==> src/rtl/prog_loader_pkg.sv <==
// Shared types for the program loader: state codes and data widths.
// Imported by byte_packer and prog_loader.
package prog_loader_pkg;

  localparam int BYTE_W  = 8;
  localparam int INSTR_W = 16;

  typedef enum logic [3:0] {
    IDLE = 4'd0,
    HI   = 4'd1,
    LO   = 4'd2,
    WR   = 4'd3,
    REL  = 4'd4,
    RUN  = 4'd5,
    HALT = 4'd6,
    CK   = 4'd7,
    ERR  = 4'd8
  } state_t;

endpackage

==> src/rtl/prog_loader_byte_packer.sv <==
// Packs two bytes big-endian into one instruction word.
// Ports: clk, rst (sync, low), take_hi/take_lo, byte_in, word, word_valid.
module byte_packer
  import prog_loader_pkg::*;
(
  input  logic               clk,
  input  logic               rst,
  input  logic               take_hi,
  input  logic               take_lo,
  input  logic [BYTE_W-1:0]  byte_in,
  output logic [INSTR_W-1:0] word,
  output logic               word_valid
);

  always_ff @(posedge clk) begin
    if (!rst) begin
      word       <= '0;
      word_valid <= 1'b0;
    end else begin
      word_valid <= take_lo;
      if (take_hi)
        word[15:8] <= byte_in;
      if (take_lo)
        word[7:0] <= byte_in;
    end
  end

endmodule

==> src/rtl/prog_loader.sv <==
// Byte-stream program loader: writes WORDS instruction words, then
// releases the core's PC and tracks run/halt. Option: LOADER_CHECKSUM_EN.
module prog_loader
  import prog_loader_pkg::*;
#(
  parameter int WORDS = 8,
  parameter int AW    = 3
) (
  input  logic               clk,
  input  logic               rst,
  input  logic               start,
  input  logic [BYTE_W-1:0]  byte_in,
  input  logic               byte_valid,
  output logic               byte_ready,
  output logic [INSTR_W-1:0] ext_data,
  output logic               ext_we,
  output logic [AW-1:0]      load_addr,
  output logic               PC_rst,
  input  logic               cpu_done,
  output logic               busy,
  output logic               running,
`ifdef LOADER_CHECKSUM_EN
  output logic               err,
`endif
  output logic               halted
);

  state_t state_q, state_d;
  logic   hs, take_hi, take_lo, last;

  // start wins over a simultaneous handshake
  assign hs      = byte_valid & byte_ready & ~start;
  assign take_hi = hs & (state_q == HI);
  assign take_lo = hs & (state_q == LO);
  assign last    = load_addr == AW'(WORDS - 1);

  byte_packer u_packer (
    .clk        (clk),
    .rst        (rst),
    .take_hi    (take_hi),
    .take_lo    (take_lo),
    .byte_in    (byte_in),
    .word       (ext_data),
    .word_valid (ext_we)
  );

`ifdef LOADER_CHECKSUM_EN
  logic [BYTE_W-1:0] csum_q;
  logic              ck_hs;

  assign ck_hs = hs & (state_q == CK);
  assign err   = state_q == ERR;

  always_ff @(posedge clk) begin
    if (!rst)
      csum_q <= '0;
    else if (start)
      csum_q <= '0;
    else if (take_hi | take_lo)
      csum_q <= csum_q ^ byte_in;
  end
`endif

  always_ff @(posedge clk) begin
    if (!rst)
      state_q <= IDLE;
    else
      state_q <= state_d;
  end

  always_ff @(posedge clk) begin
    if (!rst)
      load_addr <= '0;
    else if (start)
      load_addr <= '0;
    else if (state_q == WR && !last)
      load_addr <= load_addr + 1'b1;
  end

  always_comb begin
    state_d = state_q;
    if (start) begin
      state_d = HI;
    end else begin
      unique case (state_q)
        IDLE: state_d = IDLE;
        HI:   if (hs) state_d = LO;
        LO:   if (hs) state_d = WR;
`ifdef LOADER_CHECKSUM_EN
        WR:   state_d = last ? CK : HI;
        CK:   if (ck_hs)
                state_d = (byte_in == csum_q) ? REL : ERR;
        ERR:  state_d = ERR;
`else
        WR:   state_d = last ? REL : HI;
`endif
        REL:  state_d = RUN;
        RUN:  if (cpu_done) state_d = HALT;
        HALT: state_d = HALT;
        default: state_d = IDLE;
      endcase
    end
  end

  always_comb begin
    byte_ready = 1'b0;
    PC_rst     = 1'b1;
    busy       = 1'b0;
    running    = 1'b0;
    halted     = 1'b0;
    unique case (state_q)
      HI, LO: begin
        byte_ready = 1'b1;
        busy       = 1'b1;
      end
      WR, REL: busy = 1'b1;
`ifdef LOADER_CHECKSUM_EN
      CK: begin
        byte_ready = 1'b1;
        busy       = 1'b1;
      end
`endif
      RUN: begin
        PC_rst  = 1'b0;
        running = 1'b1;
      end
      HALT: begin
        PC_rst = 1'b0;
        halted = 1'b1;
      end
      default: ;
    endcase
  end

endmodule

==> config.mk <==
export PLATFORM = asap7
export DESIGN_NAME = prog_loader
export DESIGN_NICKNAME = d
export VERILOG_FILES = /design/src/rtl/prog_loader_pkg.sv /design/src/rtl/prog_loader_byte_packer.sv /design/src/rtl/prog_loader.sv
export SDC_FILE = /design/constraint.sdc
export NUM_CORES = 1
export LEC_CHECK = 0
export ABC_CLOCK_PERIOD_IN_PS = 220
export BUFFER_PORTS_ARGS = -buffer_cell BUFx3_ASAP7_75t_R
export CORE_MARGIN = 1
export CORE_UTILIZATION = 40
export CORNER = TC
export CTS_CLUSTER_SIZE = 14
export DETAILED_ROUTE_END_ITERATION = 8
export PLACE_DENSITY = 0.77
export RECOVER_POWER = 100
export REMOVE_ABC_BUFFERS = 1
export SLEW_MARGIN = 20
export SYNTH_ARGS = -nofsm -noshare
export SYNTH_HDL_FRONTEND = slang
export SYNTH_SLANG_ARGS = --single-unit
==> constraint.sdc <==
# times in ps, capacitances in fF
create_clock -name clk -period 220 [get_ports clk]
set_input_delay 55 -clock clk [delete_from_list [all_inputs] [get_ports clk]]
set_output_delay 55 -clock clk [all_outputs]
set_load 2 [all_outputs]
==> PnR_summary.wiki, run 1 <==
{| class="wikitable"
! Metric !! Value
|-
| GR Util M4 || around 2.7%
|-
| Area growth from synthesis to layout || 41.9%
|-
| Instance area at placement || 21.0 sq um
|-
| Commonest register cell after synthesis || DFFHQNx1_ASAP7_75t_R
|-
| Destination of the worst register-to-register timing path || u_packer.word[2]
|-
| Number of antenna-violating nets in the routed design || 0
|-
| Total negative slack for setup checks || -412 ps
|-
| Worst Skew || 4.07 ps
|-
| Kind of cell with the highest combined delay on the critical path || flip-flops
|-
| Peak VDD IR || approximately 0.0038 V
|-
| Drt initial violations || 19
|-
| Final cell count without fillers || 232
|-
| Yosys warning count || 1
|-
| Crit path capture type || output port
|-
| #FFs+latches synth || 23
|-
| Post-Route WL || 334 microns
|-
| Number of levels in the clock H-tree || 1
|-
| Global-route wire length before repair || 554 microns
|-
| Number of cells after detailed placement || between 200 and 250
|-
| Maximum number of pins on one net before global-route repair || 20
|-
| Worst path required time || 165 ps
|-
| Ratio of cells with drive above 1 in the final layout || about three fifths
|-
| GR Overflow Total || 0
|-
| Pwr Density || around 10000 nW/um^2
|-
| Global-route track usage on M2 || between 10% and 20%
|-
| Synthesized area || about 16 sq um
|-
| Most frequent standard cell in the layout excluding fill and tap cells || BUFx3_ASAP7_75t_R
|-
| Core area || ~39 sq um
|-
| Number of buffers added to fix hold violations after cts || 0
|-
| Die area || 69.3 sq um
|-
| Worst setup path endpoint || byte_ready
|-
| Yosys cell types || 22
|-
| Hold Crit Start || start
|-
| Critical Path Source Type || flip-flop
|-
| Timing startpoint of the critical path || state_q[1]
|-
| DIE HEIGHT || approximately 8.3 microns
|-
| Worst path most repeated cell || BUFx3_ASAP7_75t_R
|-
| Number of failing hold endpoints at the final stage || 0
|-
| Placement row count || 23
|-
| Total of fill cells in the finished design || ~230
|-
| Minimum clock period after layout || 269 ps
|-
| Worst endpoint data arrival time || ~210 ps
|-
| Worst slack at placement || -5.76 ps
|-
| Diode count || 0
|-
| GRT Max-Usage Layer || M2
|-
| Effective utilization at floorplan || around two fifths
|-
| Via density || between 5 and 6
|-
| Number of failing setup endpoints in the final timing report || 23
|-
| Max-Cap Viols || 0
|-
| TritonCTS Buffers || 3
|-
| DR pass1 iterations || 3
|-
| Leakage power || roughly 26 nW
|-
| Clock latency on the worst-skew pair || approximately 48 ps
|-
| Sequential fraction of the synthesis area || approximately two fifths
|-
| Most frequent cells in the layout || 34 x BUFx3_ASAP7_75t_R, 23 x DFFHQNx1_ASAP7_75t_R, 21 x INVx1_ASAP7_75t_R, 21 x BUFx2_ASAP7_75t_R, 16 x OA211x2_ASAP7_75t_R
|-
| Reg2reg start || state_q[1]
|-
| Via Count || 1283
|-
| Path category of the worst min-delay check || input pin to flip-flop
|-
| Slew headroom || 86.2%
|-
| I/O pin count || 38
|-
| TritonCTS clock tree || done
|-
| Outcome || finished with violations
|-
| Layout net count || 200
|-
| Maximum fanout along the worst path || 4
|-
| GRT Total Usage || between 6 and 7%
|-
| Horizontal die dimension || between 8 and 9 microns
|-
| Failing checks || negative setup slack
|-
| Peak Freq || between 3 and 4 GHz
|-
| CTS clock-pin slew for the worst setup and hold paths || ~38 ps
|-
| Cell at the slowest stage of the critical path || DFFHQNx1_ASAP7_75t_R
|-
| Post-synth ARST share || 0%
|-
| Buffers & Inverters on Critical Path || 3
|-
| Count of cell instances traversed by the critical path || 5
|-
| Post-route worst setup slack || -48.8 ps
|-
| Number of global-route vias before repair || about 1300
|-
| Worst-margin pin slew || around 44 ps
|-
| DP HPWL || roughly 250 microns
|-
| R2r worst-path depth || 7
|-
| Setup repair after global routing missed its margin || true
|-
| Avg WL per Cell || between 1 and 1.5 microns
|-
| Post-Synthesis Mean Instance Area || roughly 0.13 sq um
|-
| CP max stage delay || 64 ps
|-
| Crit path kind || flip-flop to output port
|-
| Final GP Congestion || between 0.5 and 0.6
|-
| IO buf count || 37
|-
| Clock root cell || BUFx2_ASAP7_75t_R
|-
| Post-route design area || 22.7 sq um
|-
| Slew Viols, Final || 0
|-
| Cell chain of the critical path || BUFx3 -> INVx4 -> AND2x4 -> OA21x2 -> BUFx3
|-
| TritonCTS sink count || 23
|-
| Period utilisation layout || 122%
|-
| # DRC || 0
|-
| Maximum clock path buffer count || 2
|-
| Grt M3 use || 12.8%
|-
| Number of standard cells after synthesis || 127
|-
| Reg2reg setup slack || -17 ps
|}
registers in the layout, indices dropped and copies added, names as in the netlist:
name and cells:
load_addr 3, u_packer.word_valid 1, state_q 3, u_packer.word 16
synthesized netlist by cell type (2+ instances only):
library cell / instances / area share, %
BUFx6f_ASAP7_75t_R: 3 / 2.7
OR2x2_ASAP7_75t_R: 9 / 4.9
DFFHQNx1_ASAP7_75t_R: 23 / 42
NAND2x1_ASAP7_75t_R: 14 / 7.7
OA21x2_ASAP7_75t_R: 9 / 5.7
AND3x1_ASAP7_75t_R: 5 / 2.7
AO21x1_ASAP7_75t_R: 2 / 1.1
AND2x2_ASAP7_75t_R: 5 / 2.7
OA211x2_ASAP7_75t_R: 16 / 12
INVx1_ASAP7_75t_R: 24 / 6.6
OR3x1_ASAP7_75t_R: 3 / 1.6
INVx5_ASAP7_75t_R: 2 / 1.3
NOR2x1_ASAP7_75t_R: 3 / 1.6
power by group:
part	internal, mW	total [mW]	switching [mW]
Sequential	0.128	0.130	0.00214
Clock	0.0186	0.0544	0.0358
Combinational	0.0271	0.0480	0.0209
area by class of cell:
class                           count  area [sq um]  share of cell area, %
Timing Repair Buffer               60          5.53                   24.3
Tap cell                           46          1.34                   5.91
Clock buffer                        4         0.292                   1.28
Multi-Input combinational cell     72          7.46                   32.9
Inverter                           27          1.39                   6.10
Sequential cell                    23          6.71                   29.5
worst min-delay path by stage:
stage	to	cells past startpoint	slack, ps
2_1_floorplan	state_q[0]	1	58
3_3_place_gp	u_packer.word[5]	2	76
3_5_place_dp	u_packer.word[3]	2	76
4_1_cts	state_q[0]	2	22
5_1_grt	state_q[0]	2	22
6_report	state_q[0]	2	25
through the flow:
stage                     hold WS (ps)  total power, mW  utilization (%)
final                             25.4            0.233             58.4
after global routing              21.9            0.239             58.4
after CTS                         22.4            0.233             57.6
after detailed placement          76.1            0.179             53.9
after global placement            75.9            0.178             53.9
after floorplan                   58.1            0.159                -
worst register-to-register path: cells and delay by family, from the launching register on:
family	cells	stage delay, ps
simple gates	3	75
flops	1	63
buf+inv	3	65
compound gates	1	34
metal layers:
layer / wire [microns] / part of all wire [%] / vias up
M7: 0 / 0 / -
M4: 36 / 11 / 16
M5: 13 / 3.9 / 0
M1: - / - / 525
M2: 129 / 39 / 669
M6: 0 / 0 / 0
M3: 155 / 46 / 73
repair_timing:
item,4_1_cts,5_1_grt
gates resized for setup,10,8
pin swaps,8,5
setup buffers,8,4
setup endpoints to repair,22,28
kinds of logic after synthesis:
logic type                synth area share [%]
AOI/OAI and AO/OA                         20.3
DFF                                       41.9
buffers and inverters                     13.1
and+or+nand+nor                           22.7
xor gates and xnor gates                  2.00
No activity file was read; power rests on OpenSTA's default activity.
==> run 2: changes to the inputs <==
CTS_BUF_LIST = BUFx8_ASAP7_75t_R   (was not set)
==> run 2 against run 1 <==
Compared with the run above: the run still ends with negative setup slack unresolved; hold slack better by 9.0 ps; routed wire length fell by 3.3%; sequential share of layout area grew 0.35 points; sequential power is essentially flat; power grew 13%; largest power group unchanged.
==> PnR_summary.wiki, run 2 (same netlist as run 1, synthesis figures left out) <==
{| class="wikitable"
! Metric !! Value
|-
| Wire length the detailed router placed on M2 || 127 microns (-1.6%)
|-
| I/O pin count || 38 (unchanged)
|-
| Peak VDD IR || 0.00509 V (+33%)
|-
| Worst Skew || 2.18 ps (-1.89 ps)
|-
| Number of cells after detailed placement || 217 (unchanged)
|-
| Post-route worst setup slack || -39.2 ps (+9.64 ps)
|-
| Effective utilization at floorplan || 41.2% (unchanged)
|-
| Setup repair after global routing missed its margin || true
|-
| Peak Freq || 3.86 GHz (+3.7%)
|-
| Worst path most repeated cell || BUFx3_ASAP7_75t_R
|-
| DP HPWL || 248 microns (unchanged)
|-
| Ratio of cells with drive above 1 in the final layout || 59.1% (-2.7 points)
|-
| Die area || 69.3 sq um (unchanged)
|-
| Final worst hold slack || 34.4 ps (+8.99 ps)
|-
| Maximum fanout along the worst path || 4 (unchanged)
|-
| Number of failing setup endpoints in the final timing report || 17 (-26%)
|-
| Via density || 5.40 (-2.4%)
|-
| Clock latency on the worst-skew pair || 45 ps (-2 ps)
|-
| IO buf count || 37 (unchanged)
|-
| Most flop-heavy register || u_packer.word
|-
| Total negative slack for setup checks || -334 ps (+78.0 ps)
|-
| Core area || 38.9 sq um (unchanged)
|-
| Minimum clock period after layout || 259 ps (-9.64 ps)
|-
| Via Count || 1225 (-4.5%)
|-
| Number of failing hold endpoints at the final stage || 0 (unchanged)
|-
| Drt initial violations || 9 (-10)
|-
| TritonCTS Buffers || 3 (unchanged)
|-
| Regs by FF count || u_packer.word (16), load_addr (3), state_q (3)
|-
| Cell chain of the critical path || BUFx3 -> INVx4 -> AND2x4 -> OA21x2 -> BUFx3
|-
| Avg WL per Cell || 1.42 microns (-1.2%)
|-
| Horizontal die dimension || 8.33 microns (unchanged)
|-
| Clock root cell || BUFx8_ASAP7_75t_R
|-
| Area growth from synthesis to layout || 40.3%
|-
| Final GP Congestion || 0.508 (unchanged)
|-
| Pwr Density || 11700 nW/um^2 (+14%)
|-
| Kind of cell with the highest combined delay on the critical path || buffers and inverters
|-
| Number of antenna-violating nets in the routed design || 0 (unchanged)
|-
| Number of flip-flops in the largest register || 16 (unchanged)
|-
| Crit path kind || flip-flop to output port
|-
| Number of levels in the clock H-tree || 1 (unchanged)
|-
| GRT Total Usage || 6.17% (-0.13 points)
|-
| Post-Route WL || 323 microns (-3.3%)
|-
| Maximum clock path buffer count || 2 (unchanged)
|-
| Most frequent standard cell in the layout excluding fill and tap cells || BUFx3_ASAP7_75t_R
|-
| DIE HEIGHT || 8.33 microns (unchanged)
|-
| Critical Path Source Type || flip-flop
|-
| Most frequent cells in the layout || 29 x BUFx3_ASAP7_75t_R, 24 x INVx1_ASAP7_75t_R, 23 x DFFHQNx1_ASAP7_75t_R
|-
| Maximum number of pins on one net before global-route repair || 20 (unchanged)
|-
| CP max stage delay || 57 ps (-7 ps)
|-
| Leakage power || 25.4 nW (-2.7%)
|-
| # DRC || 0 (unchanged)
|-
| CTS clock-pin slew for the worst setup and hold paths || 17 ps (-21 ps)
|-
| TritonCTS sink count || 23 (unchanged)
|-
| Crit path capture type || output port
|-
| TritonCTS clock tree || done
|-
| Slew headroom || 85.9% (-0.28 points)
|-
| GR Overflow Total || 0 (unchanged)
|-
| Final cell count without fillers || 227 (-2.2%)
|-
| Cell at the slowest stage of the critical path || DFFHQNx1_ASAP7_75t_R
|-
| Failing checks || negative setup slack
|-
| Wire length on M3 || 155 microns (unchanged)
|-
| Worst endpoint data arrival time || 204 ps (-10 ps)
|-
| Period utilisation layout || 118% (-4.4 points)
|-
| Max-Cap Viols || 0 (unchanged)
|-
| Number of buffers added to fix hold violations after cts || 0 (unchanged)
|-
| Buffers & Inverters on Critical Path || 3 (unchanged)
|-
| Outcome || finished with violations
|-
| Slew Viols, Final || 0 (unchanged)
|-
| Number of global-route vias before repair || 1248 (-1.1%)
|-
| Reg2reg setup slack || -16 ps (about the same)
|-
| Diode count || 0 (unchanged)
|-
| Worst-margin pin slew || 45.0 ps (+0.883 ps)
|-
| Worst path required time || 165 ps (about the same)
|-
| Path category of the worst min-delay check || input pin to flip-flop
|-
| Placement row count || 23 (unchanged)
|-
| Layout net count || 195 (-2.5%)
|-
| M4 wire len || 29 microns (-19%)
|-
| DR pass1 iterations || 2 (-1)
|-
| Global-route wire length before repair || 546 microns (-1.4%)
|}
==> run 2: cell types whose count changed in the layout (fill, tap and decap cells not counted), moves of 2 or more <==
cell | before | now
BUFx8_ASAP7_75t_R | 0 | 3
INVx1_ASAP7_75t_R | 21 | 24
BUFx2_ASAP7_75t_R | 21 | 18
BUFx3_ASAP7_75t_R | 34 | 29
INVx2_ASAP7_75t_R | 3 | 1
==> run 2: final cells by class <==
cell class	instances	area, sq um
inverter	27	1.36
multi-input combinational	72	7.46
timing repair buffer	55	5.02
clock buffer	3	0.525
fill	227	16.4
sequential	23	6.71
tap	46	1.34
clock inverter	1	0.0437
==> run 2: power breakdown <==
group | leakage, nW | internal [mW] | total, mW | switching, mW
combinational | 19.6 | 0.0253 | 0.0455 | 0.0202
sequential | 5.07 | 0.129 | 0.132 | 0.00213
clock | 0.742 | 0.0474 | 0.0845 | 0.0371
total | 25.4 | 0.202 | 0.262 | 0.0595
==> run 2: through the flow <==
stage,utilization [%],cell area [sq um],total power [mW],setup slack [ps]
after floorplan,-,15.2,0.159,-20.1
after global placement,53.9,21.0,0.178,-3.56
after detailed placement,53.9,21.0,0.179,-5.76
after CTS,58.1,22.6,0.265,-37.9
after global routing,57.7,22.5,0.268,-44.0
final,57.7,22.5,0.262,-39.2
==> run 2: worst reg2reg max path: stages, from the launching register on <==
cell and delay (ps):
DFFHQNx1_ASAP7_75t_R 54, BUFx6f_ASAP7_75t_R 24, BUFx3_ASAP7_75t_R 24, NAND2x1_ASAP7_75t_R 11, OR3x2_ASAP7_75t_R 38, BUFx6f_ASAP7_75t_R 22
OR2x2_ASAP7_75t_R 24, OA211x2_ASAP7_75t_R 34
==> run 2: metal layers <==
layer	up-vias	global-route usage, %	part of all wire, %
M6	0	0	0
M1	515	-	-
M3	70	12.9	48
M2	625	12.6	39
M4	15	2.62	9.0
M5	0	1.79	3.4
M7	-	0	0
==> run 2: worst paths after layout <==
check                    from                to  depth (start not counted)
max                state_q[1]        byte_ready                          5
min                     start        state_q[0]                          2
max reg2reg        state_q[0]  u_packer.word[6]                          7
min reg2reg  u_packer.word[2]  u_packer.word[2]                          2
==> run 2: what timing repair did <==
action / CTS / global route
pin swaps: 6 / 9
setup endpoints to repair: 15 / 27
cloned: 0 / 0
hold endpoints to repair: 0 / 0
setup buffers: 7 / 0
gates resized for setup: 10 / 6
==> run 3: changes to the inputs <==
PLACE_DENSITY = 0.76   (was 0.77)
SYNTH_HIERARCHICAL = 1   (was not set)
SYNTH_MINIMUM_KEEP_SIZE = 0   (was not set)
==> run 3 against run 2 <==
Compared with the run above: the flow still finishes with violations (negative setup slack); largest power group unchanged; critical endpoint is now PC_rst; power down 2.9%; setup slack improved by 0.95 ps; die area up 4.0%; hold slack improved by 14 ps; final area increased by 4.9%; sequential share of layout area fell by 1.4 points.
==> PnR_summary.wiki, run 3 <==
{| class="wikitable"
! Metric !! Value
|-
| Yosys cell types || 23 (+4.5%)
|-
| Commonest register cell after synthesis || DFFHQNx1_ASAP7_75t_R
|-
| Leakage power || 27.0 nW (+6.0%)
|-
| Layout net count || 209 (+7.2%)
|-
| Post-synth ARST share || 0% (unchanged)
|-
| Number of failing hold endpoints at the final stage || 0 (unchanged)
|-
| Number of failing setup endpoints in the final timing report || 23 (+6)
|-
| Total of fill cells in the finished design || 232 (+2.2%)
|-
| GRT Total Usage || 5.88% (-0.29 points)
|-
| Number of antenna-violating nets in the routed design || 0 (unchanged)
|-
| Most numerous cell in the Yosys netlist || INVx1_ASAP7_75t_R
|-
| Sequential fraction of the synthesis area || 39.8% (-2.1 points)
|-
| TritonCTS sink count || 23 (unchanged)
|-
| TritonCTS clock tree || done
|-
| Die area || 72.1 sq um (+4.0%)
|-
| Drt initial violations || 39 (+30)
|-
| Slew headroom || 83.1% (-2.9 points)
|-
| Biggest area consumer among synthesized cells || DFFHQNx1_ASAP7_75t_R
|-
| Effective utilization at floorplan || 42.2% (+1.1 points)
|-
| Minimum clock period after layout || 258 ps (-0.953 ps)
|-
| Number of flip-flops in the largest register || 16 (unchanged)
|-
| Global-route wire length before repair || 535 microns (-2.0%)
|-
| Peak Freq || 3.87 GHz (+0.37%)
|-
| Regs by FF count || u_packer/word (16), load_addr (3), state_q (3)
|-
| Post-Synthesis Mean Instance Area || 0.122 sq um (-3.1%)
|-
| Setup repair after global routing missed its margin || true
|-
| I/O pin count || 38 (unchanged)
|-
| Worst Skew || 1.99 ps (-0.190 ps)
|-
| Critical Path Source Type || flip-flop
|-
| Worst-margin pin slew || 54.2 ps (+9.22 ps)
|-
| Area growth from synthesis to layout || 39.8%
|-
| Outcome || finished with violations
|-
| Main area contributors after synthesis || DFFHQNx1_ASAP7_75t_R 40%, NOR2x1_ASAP7_75t_R 11%, OA21x2_ASAP7_75t_R 10%, AND2x2_ASAP7_75t_R 8.8%, INVx1_ASAP7_75t_R 6.5%
|-
| GR Overflow Total || 0 (unchanged)
|-
| Most frequent cells in the layout || 36 x BUFx3_ASAP7_75t_R, 25 x INVx1_ASAP7_75t_R, 23 x DFFHQNx1_ASAP7_75t_R
|-
| Number of global-route vias before repair || 1270 (+1.8%)
|-
| Post-route worst setup slack || -38.2 ps (+0.953 ps)
|-
| Crit path capture type || output port
|-
| Via density || 5.14 (-4.8%)
|-
| Pwr Density || 10800 nW/um^2 (-7.5%)
|-
| Final worst hold slack || 48.7 ps (+14.3 ps)
|-
| CTS clock-pin slew for the worst setup and hold paths || 17 ps (about the same)
|-
| Worst path required time || 165 ps (about the same)
|-
| Most flop-heavy register || u_packer/word
|-
| Max-Cap Viols || 0 (unchanged)
|-
| Final GP Congestion || 0.508 (about the same)
|-
| Number of levels in the clock H-tree || 1 (unchanged)
|-
| Core area || 39.9 sq um (+2.6%)
|-
| Post-route design area || 23.6 sq um (+4.9%)
|-
| Worst endpoint data arrival time || 203 ps (about the same)
|-
| Area fraction of the dominant cell type after synthesis || 39.8% (-2.1 points)
|-
| Horizontal die dimension || 8.49 microns (+2.0%)
|-
| TritonCTS Buffers || 3 (unchanged)
|-
| Slew Viols, Final || 0 (unchanged)
|-
| Crit path kind || flip-flop to output port
|-
| Number of cells after detailed placement || 225 (+3.7%)
|-
| Post-Route WL || 332 microns (+2.8%)
|-
| Commonest cells in the synthesized netlist || 25 x INVx1_ASAP7_75t_R, 23 x DFFHQNx1_ASAP7_75t_R, 22 x NOR2x1_ASAP7_75t_R
|-
| # DRC || 0 (unchanged)
|-
| Maximum fanout along the worst path || 4 (unchanged)
|-
| Number of buffers added to fix hold violations after cts || 0 (unchanged)
|-
| Diode count || 0 (unchanged)
|-
| Clock root cell || BUFx8_ASAP7_75t_R
|-
| Period utilisation layout || 117% (-0.43 points)
|-
| Final cell count without fillers || 241 (+6.2%)
|-
| IO buf count || 37 (unchanged)
|-
| Number of standard cells after synthesis || 138 (+8.7%)
|-
| Placement row count || 23 (unchanged)
|-
| Via Count || 1238 (+1.1%)
|-
| Instance area at placement || 21.6 sq um (+2.8%)
|-
| Clock latency on the worst-skew pair || 45 ps (about the same)
|-
| Avg WL per Cell || 1.38 microns (-3.2%)
|-
| Maximum clock path buffer count || 2 (unchanged)
|-
| Total power after layout || 0.254 mW (-2.9%)
|-
| Most frequent standard cell in the layout excluding fill and tap cells || BUFx3_ASAP7_75t_R
|-
| Area taken by flip-flops and latches || 6.71 sq um (unchanged)
|-
| DP HPWL || 237 microns (-4.2%)
|-
| #FFs+latches synth || 23 (unchanged)
|-
| DIE HEIGHT || 8.49 microns (+2.0%)
|-
| Yosys warning count || 33 (+32)
|-
| DR pass1 iterations || 2 (unchanged)
|-
| Maximum number of pins on one net before global-route repair || 19 (-5.0%)
|-
| Path category of the worst min-delay check || input pin to flip-flop
|-
| Total negative slack for setup checks || -419 ps (-84.7 ps)
|-
| Failing checks || negative setup slack
|-
| Ratio of cells with drive above 1 in the final layout || 56.4% (-2.7 points)
|-
| Peak VDD IR || 0.00371 V (-27%)
|-
| Total area of multi-input combinational cells || 8.59 sq um (+15%)
|-
| Synthesized area || 16.9 sq um (+5.3%)
|}
## run 3: area by class of cell
cell class / count / area share (%)
clock inverters: 1 / 0.248
flip-flops and latches: 23 / 28.5
repair buffers: 58 / 21.6
multi-input cells: 83 / 36.4
inverters: 27 / 5.32
well taps: 46 / 5.69
clock buffers: 3 / 2.23
## run 3: logic make-up (layout without fill, tap and decap cells)
family / after synthesis / after routing / synth area share [%]
AOI/OAI and AO/OA: 28 / 28 / 17.6
xor gates and xnor gates: 2 / 2 / 1.90
DFF: 23 / 23 / 39.8
buffers and inverters: 32 / 89 / 12.4
and+or+nand+nor: 53 / 53 / 28.4
## run 3: final timing paths
path                 from  cells past startpoint  slack (ps)                to
max            state_q[2]                      5         -38            PC_rst
min                   rst                      3          49      load_addr[1]
max reg2reg    state_q[2]                      7         -19  u_packer/word[3]
min reg2reg  load_addr[2]                      1          59      load_addr[2]
## run 3: power breakdown
| group | switching [mW] | internal [mW] | total [mW] | leakage [nW] |
|---|---|---|---|---|
| logic | 0.0169 | 0.0209 | 0.0378 | 21.1 |
| registers | 0.00234 | 0.128 | 0.130 | 5.06 |
| clock network | 0.0386 | 0.0477 | 0.0863 | 0.767 |
| total | 0.0579 | 0.196 | 0.254 | 27.0 |
## run 3: repair_timing
| item | 4_1_cts | 5_1_grt |
|---|---|---|
| endpoints found under the setup margin | 12 | 27 |
| gates resized for setup | 6 | 7 |
| hold endpoints to repair | 0 | 0 |
| pin swaps | 4 | 3 |
| gates cloned | 2 | 1 |
| setup buffers | 6 | 3 |
## run 3: metal layers
layer,vias to the layer above,global-route usage [%],wire [microns]
M1,539,-,-
M2,616,12.1,130
M3,67,12.2,156
M4,16,2.56,30
M5,0,1.75,14
M6,0,0,0
M7,-,0,0
## run 3: metrics by stage
stage	setup slack (ps)	util, %
finish	-38.2	59.0
global route	-43.4	59.0
CTS	-37.1	58.1
detailed placement	-2.98	54.0
global placement	0.976	54.0
floorplan	-52.7	-
## run 3: critical path: stages (launching register included)
cell                  delay [ps]
DFFHQNx1_ASAP7_75t_R          67
INVx5_ASAP7_75t_R             13
BUFx6f_ASAP7_75t_R            19
AND3x4_ASAP7_75t_R            27
NOR2x1_ASAP7_75t_R            11
BUFx3_ASAP7_75t_R             20
